===== src/rtl/multicycle_controller.sv =====
// Multicycle MIPS control FSM: sequences FETCH/DECODE/EXEC/MEM/WB and drives per-state
// datapath strobes, with memory handshake, multi-cycle mul, external stall and illegal trap.
module multicycle_controller #(
  parameter int unsigned MUL_LAT = 2,
  parameter int unsigned CNT_W   = 4
) (
  input  logic       Clk,
  input  logic       Reset_n,
  input  logic [5:0] Opcode,
  input  logic [5:0] Funct,
  input  logic       Mem_Ready,
  input  logic       Branch_Taken,
  input  logic       Stall,
  output logic       IR_Write,
  output logic       PC_Write,
  output logic [1:0] PC_Src,
  output logic       IorD,
  output logic       R_Enable,
  output logic       W_Enable,
  output logic [1:0] R_Width,
  output logic [1:0] W_Width,
  output logic [1:0] RegDst,
  output logic       ALUSrc0,
  output logic [1:0] ALUSrc1,
  output logic       MemToReg,
  output logic       RegWrite,
  output logic       Illegal,
  output logic [2:0] State
);

  typedef enum logic [2:0] {
    StFetch  = 3'd0,
    StDecode = 3'd1,
    StExec   = 3'd2,
    StMem    = 3'd3,
    StWb     = 3'd4,
    StTrap   = 3'd5
  } state_e;

  typedef enum logic [3:0] {
    ClsNone,
    ClsAlu,
    ClsShift,
    ClsJr,
    ClsMul,
    ClsAluImm,
    ClsLw,
    ClsLh,
    ClsLb,
    ClsSw,
    ClsSh,
    ClsSb,
    ClsBranch,
    ClsJ,
    ClsJal
  } cls_e;

  localparam logic [CNT_W-1:0] MulLast = CNT_W'(MUL_LAT - 1);

  state_e           state_q, state_d;
  cls_e             cls_q, cls_d;
  cls_e             dec_cls;
  logic             dec_legal;
  logic [CNT_W-1:0] cnt_q, cnt_d;
  logic             illegal_q, illegal_d;

  logic             cls_load;
  logic             cls_store;
  logic [1:0]       cls_width;
  logic             cls_rdst;

  // Instruction classification straight from the IR fields; only consumed in DECODE.
  always_comb begin
    dec_cls   = ClsNone;
    dec_legal = 1'b1;
    case (Opcode)
      6'b000000: begin
        case (Funct)
          6'b000000, 6'b000010: dec_cls = ClsShift;
          6'b001000:            dec_cls = ClsJr;
          default:              dec_cls = ClsAlu;
        endcase
      end
      6'b011100: dec_cls = ClsMul;
      6'b100011: dec_cls = ClsLw;
      6'b100001: dec_cls = ClsLh;
      6'b100000: dec_cls = ClsLb;
      6'b101011: dec_cls = ClsSw;
      6'b101001: dec_cls = ClsSh;
      6'b101000: dec_cls = ClsSb;
      6'b000001, 6'b000100, 6'b000101, 6'b000110, 6'b000111: dec_cls = ClsBranch;
      6'b000010: dec_cls = ClsJ;
      6'b000011: dec_cls = ClsJal;
      6'b001000, 6'b001010, 6'b001101, 6'b001110: dec_cls = ClsAluImm;
      default: dec_legal = 1'b0;
    endcase
  end

  always_comb begin
    cls_load  = cls_q inside {ClsLw, ClsLh, ClsLb};
    cls_store = cls_q inside {ClsSw, ClsSh, ClsSb};
    cls_rdst  = cls_q inside {ClsAlu, ClsShift, ClsJr, ClsMul};
    case (cls_q)
      ClsLh, ClsSh: cls_width = 2'd1;
      ClsLb, ClsSb: cls_width = 2'd2;
      default:      cls_width = 2'd0;
    endcase
  end

  always_ff @(posedge Clk) begin
    if (!Reset_n) begin
      state_q   <= StFetch;
      cls_q     <= ClsNone;
      cnt_q     <= '0;
      illegal_q <= 1'b0;
    end else begin
      state_q   <= state_d;
      cls_q     <= cls_d;
      cnt_q     <= cnt_d;
      illegal_q <= illegal_d;
    end
  end

  always_comb begin
    state_d   = state_q;
    cls_d     = cls_q;
    cnt_d     = cnt_q;
    illegal_d = illegal_q;
    if (!Stall) begin
      case (state_q)
        StFetch: begin
          if (Mem_Ready) state_d = StDecode;
        end
        StDecode: begin
          if (dec_legal) begin
            cls_d   = dec_cls;
            state_d = StExec;
          end else begin
            illegal_d = 1'b1;
            state_d   = StTrap;
          end
        end
        StExec: begin
          cnt_d = '0;
          case (cls_q)
            ClsBranch, ClsJ, ClsJal, ClsJr:           state_d = StFetch;
            ClsLw, ClsLh, ClsLb, ClsSw, ClsSh, ClsSb: state_d = StMem;
            ClsMul: begin
              if (cnt_q == MulLast) begin
                state_d = StWb;
              end else begin
                cnt_d = cnt_q + CNT_W'(1);
              end
            end
            default: state_d = StWb;
          endcase
        end
        StMem: begin
          if (Mem_Ready) state_d = cls_load ? StWb : StFetch;
        end
        StWb:    state_d = StFetch;
        StTrap:  state_d = StTrap;
        default: state_d = StFetch;
      endcase
    end
  end

  always_comb begin
    IR_Write = 1'b0;
    PC_Write = 1'b0;
    PC_Src   = 2'd0;
    IorD     = 1'b0;
    R_Enable = 1'b0;
    W_Enable = 1'b0;
    R_Width  = 2'd0;
    W_Width  = 2'd0;
    RegDst   = 2'd0;
    ALUSrc0  = 1'b0;
    ALUSrc1  = 2'd0;
    MemToReg = 1'b0;
    RegWrite = 1'b0;
    Illegal  = 1'b0;
    State    = 3'd0;
    if (Reset_n) begin
      State   = state_q;
      Illegal = illegal_q;
      case (state_q)
        StFetch: begin
          R_Enable = 1'b1;
          if (Mem_Ready) begin
            IR_Write = 1'b1;
            PC_Write = 1'b1;
          end
        end
        StExec: begin
          if (cls_rdst) RegDst = 2'd1;
          case (cls_q)
            ClsShift: ALUSrc0 = 1'b1;
            ClsAluImm, ClsLw, ClsLh, ClsLb, ClsSw, ClsSh, ClsSb: ALUSrc1 = 2'd1;
            ClsBranch: begin
              PC_Src   = 2'd1;
              PC_Write = Branch_Taken;
            end
            ClsJ: begin
              PC_Src   = 2'd2;
              PC_Write = 1'b1;
            end
            ClsJal: begin
              PC_Src   = 2'd2;
              PC_Write = 1'b1;
              RegWrite = 1'b1;
              RegDst   = 2'd2;
              ALUSrc1  = 2'd2;
            end
            ClsJr: begin
              PC_Src   = 2'd3;
              PC_Write = 1'b1;
            end
            default: ;
          endcase
        end
        StMem: begin
          IorD = 1'b1;
          if (cls_load) begin
            R_Enable = 1'b1;
            R_Width  = cls_width;
          end
          if (cls_store) begin
            W_Enable = 1'b1;
            W_Width  = cls_width;
          end
        end
        StWb: begin
          RegWrite = 1'b1;
          MemToReg = !cls_load;
          RegDst   = cls_rdst ? 2'd1 : 2'd0;
        end
        default: ;
      endcase
      // A stall freezes architectural side effects but leaves reads and selects visible.
      if (Stall) begin
        IR_Write = 1'b0;
        PC_Write = 1'b0;
        RegWrite = 1'b0;
        W_Enable = 1'b0;
      end
    end
  end

endmodule


===== config.mk =====
export PLATFORM = ihp-sg13g2
export DESIGN_NAME = multicycle_controller
export DESIGN_NICKNAME = d
export VERILOG_FILES = /design/src/rtl/multicycle_controller.sv
export SDC_FILE = /design/constraint.sdc
export NUM_CORES = 1
export LEC_CHECK = 0
export BUFFER_PORTS_ARGS = -buffer_cell sg13g2_buf_2
export CORE_MARGIN = 25
export CORE_UTILIZATION = 30
export DETAILED_ROUTE_END_ITERATION = 12
export HOLD_SLACK_MARGIN = 0.1
export SETUP_SLACK_MARGIN = 0.2
export SLEW_MARGIN = 10
export SYNTH_ARGS = -nofsm -noshare
export SYNTH_HDL_FRONTEND = slang
export SYNTH_SLANG_ARGS = --single-unit

===== constraint.sdc =====
create_clock -name Clk -period 1 [get_ports Clk]
set_input_delay 0.05 -clock Clk [delete_from_list [all_inputs] [get_ports Clk]]
set_output_delay 0.05 -clock Clk [all_outputs]
set_load 0.03 [all_outputs]

==> results by group <==
STA
  • Period utilisation layout: 117%
  • Total of endpoints with negative setup slack in the final report: 23
  • Final-layout worst hold slack: 0.173 ns
  • Setup repair after global routing missed its margin: yes
  • Final Hold Fails: 0
  • Actual transition at the worst max-transition pin: 0.217 ns
  • Setup WS post-layout: -0.172 ns
  • Pins Over Slew Limit: 0
  • Worst clock skew: 0.000488 ns
  • Final min period: 1.17 ns
  • Slew headroom: 91.4%
  • Pins over their fanout limit: 0
  • FMAX: 0.853 GHz

Setup path
  • Cell-by-cell listing of the critical path: inv_2 -> buf_1 -> mux2_1 -> a22oi_1 -> nor3_2 -> or2_2 -> buf_8
  • Launch instance of the worst register-to-register path: state_q[2]
  • Crit path capture type: primary output
  • Startpoint type of the worst setup path: register
  • Critical path type: register to primary output
  • Critical path's largest stage delay: 0.21 ns
  • Crit path launch: cls_q[3]
  • Worst path required time: 0.95 ns
  • Arrival time of data at the critical path endpoint: 1.12 ns
  • Critical-path maximum fanout: 5
  • Slowest cell on the critical path: sg13g2_dfrbpq_2

Floorplan
  • Initial Util: 31.2%
  • Die Y-Extent: 140 µm
  • Num tapcells: 0
  • Horiz. Die Dim: 140 µm
  • Die Footprint: 19500 µm²
  • Core Rows: 23
  • Placeable core region: 7760 µm²
  • Count of boundary I/O pins: 39

Power
  • Leakage component of the power: 267 nW
  • Overall Power: 1.38 mW
  • Clock Power Share: 15.7%
  • Internal Power: 1.03 mW
  • Peak VDD IR: 9240 µV
  • Switching portion of total power: 25.3%
  • Net switching power of the design: 0.349 mW
  • Combinational fraction of design power: 34.4%
  • Power density normalized to cell area: 345 nW/µm²
  • Sequential power share: 49.9%

Finish
  • Ratio of cells with drive above 1 in the final layout: 39.4%
  • Fill count: 450
  • Net count, final: 349
  • Area added between synthesis and finish: 65.2%
  • Fin cells: 330
  • Number of antenna cells inserted: 0
  • Cell area after layout: 4000 µm²

Clock network
  • Maximum count of clock buffers along a single path: 2
  • Number of clock sinks: 12
  • Clock slew at reported path FFs: 0.05 ns
  • Root buffer cell: sg13g2_buf_4
  • Number of clock buffers inserted by TritonCTS: 3
  • Clock insertion delay at the later pin of the skew report: 0.17 ns
  • H-tree depth: 1
  • TritonCTS clock tree: done

Logic synthesis
  • Main flop type after synthesis: sg13g2_dfrbpq_1
  • Cell count after synthesis: 202
  • Cell area after synthesis: 2420 µm²
  • Synth Area per Inst: 12.0 µm²
  • Cell types occupying the most area after synthesis: sg13g2_dfrbpq_1 24%, sg13g2_nor2_1 8.4%, sg13g2_a21oi_1 5.6%
  • Number of storage elements in the synthesis netlist: 12
  • Top cell type's share of synthesized area: 24.3%
  • Top-count cell post-synth: sg13g2_nor2_1
  • Sequential area share after synthesis: 24.3%
  • Count of distinct cell types in the synthesized netlist: 30
  • Top post-synthesis cells by count: 28 x sg13g2_nor2_1, 15 x sg13g2_a21oi_1, 14 x sg13g2_nor3_1
  • Largest area contributor in the synthesized netlist: sg13g2_dfrbpq_1
  • Total number of yosys warnings: 1

Routing
  • Via count of the routed design: 1869
  • Initial detailed-routing violation count: 189
  • Wire length per cell: 21.7 µm
  • Pre-Repair DR Iteration Count: 4
  • Antenna-violating nets left: 0
  • Final wirelength: 7180 µm
  • Post-detailed-route DRC marker count: 0
  • Post-DR vias/cell: 5.66

Run status
  • Failing checks: negative setup slack
  • Outcome: complete, but fails checks

Placement
  • Number of input and output port buffers inserted: 38
  • Post-detailed-placement half-perimeter wirelength: 5170 µm
  • Placement Cell Area: 3250 µm²
  • Post-placement cell count: 297
  • Final GP Congestion: 0.501

Global routing
  • GRT Metal2 Usage: 13.4%
  • Metal3 routing resource usage after global routing: 6.25%
  • Global Route Metal4 Usage: 0%
  • Global-route wire length before repair: 10800 µm
  • Number of global-route vias before repair: 1827
  • Initial antenna violation count: 0
  • GR Util All Layers: 4.69%
  • GRT busiest layer: Metal2
  • Global route overflow: 0
  • Maximum number of pins on one net before global-route repair: 9

Worst hold path
  • Worst hold path type: input port to register
  • Start point of the worst hold path: Opcode[4]

Job
  • Count of maximum capacitance violations: 0
final timing paths:
| path | end | slack [ns] | cells past startpoint |
|---|---|---|---|
| worst max-delay path | PC_Write | -0.17 | 7 |
| worst min-delay path | cls_q[3] | 0.17 | 3 |
| worst max register to register | state_q[0] | -0.11 | 7 |
| worst min register to register | illegal_q | 0.29 | 2 |
power by group through the flow:
stage                     Clock, mW  Sequential, mW  Combinational [mW]
after detailed placement          0           0.696               0.325
after floorplan                   0           0.693               0.214
after CTS                     0.220           0.687               0.404
final                         0.216           0.688               0.475
after global placement            0           0.696               0.323
after global routing          0.237           0.688               0.514
layout by cell type, fill, tap and decap left out, drive strengths merged, types with 6 or more instances in the layout:
cell type  instances
a21oi             15
a221oi             9
nand2             12
nand2b             9
and2               9
nor2              28
nor4               7
tiehi             12
inv               14
o21ai             13
dfrbpq            12
nor2b             13
nor3              14
a22oi              6
buf              128
cell type report:
| cell class | count | area (µm²) | area share, % |
|---|---|---|---|
| clock buffers | 3 | 43.5 | 1.09 |
| tie cells | 12 | 87.1 | 2.18 |
| repair buffers | 126 | 1400 | 34.9 |
| flip-flops and latches | 12 | 601 | 15.0 |
| inverters | 14 | 102 | 2.54 |
| multi-input cells | 163 | 1770 | 44.3 |
what timing repair did:
item,in CTS,in global routing
gates resized for setup,51,39
setup buffers,20,9
endpoints found under the setup margin,32,32
pin swaps,16,22
hold endpoints to repair,1,0
gates cloned,0,0
hold buffers,1,0
layer usage:
metal   wire (µm)  vias up  share of wire (%)
Metal1          -      961                  -
Metal2       4170      840                 58
Metal3       2600       68                 36
Metal4        398        0                5.5
Metal5          0        -                  0
flip-flops by register name (all words and copies together) (netlist names):
register	count
cls_q	4
state_q	3
illegal_q	1
cnt_q	4
through the flow:
| step | setup slack, ns | TNS [ns] | utilization (%) |
|---|---|---|---|
| after detailed placement | -0.0577 | -0.146 | 41.9 |
| after floorplan | 0.0138 | 0 | - |
| after global routing | -0.239 | -3.24 | 51.5 |
| after CTS | -0.104 | -1.28 | 48.1 |
| final | -0.172 | -1.52 | 51.5 |
| after global placement | -0.0284 | -0.0498 | 41.9 |
worst max-delay path, delay by kind of cell, from the launching register on:
kind	cells	cell delay [ns]
compound gates	1	0.14
simple gates	2	0.21
flops	1	0.21
mux	1	0.18
buf+inv	3	0.21
logic make-up after synthesis:
logic type / count (synthesis) / share of synthesized area, %
flip-flops: 12 / 24.3
buffers and inverters: 26 / 9.60
AO/OA/AOI/OAI: 48 / 21.2
multiplexers: 3 / 2.25
other: 1 / 0.300
XOR/XNOR: 1 / 0.600
AND/OR/NAND/NOR: 111 / 41.8
(Power assumes the default switching activity.)
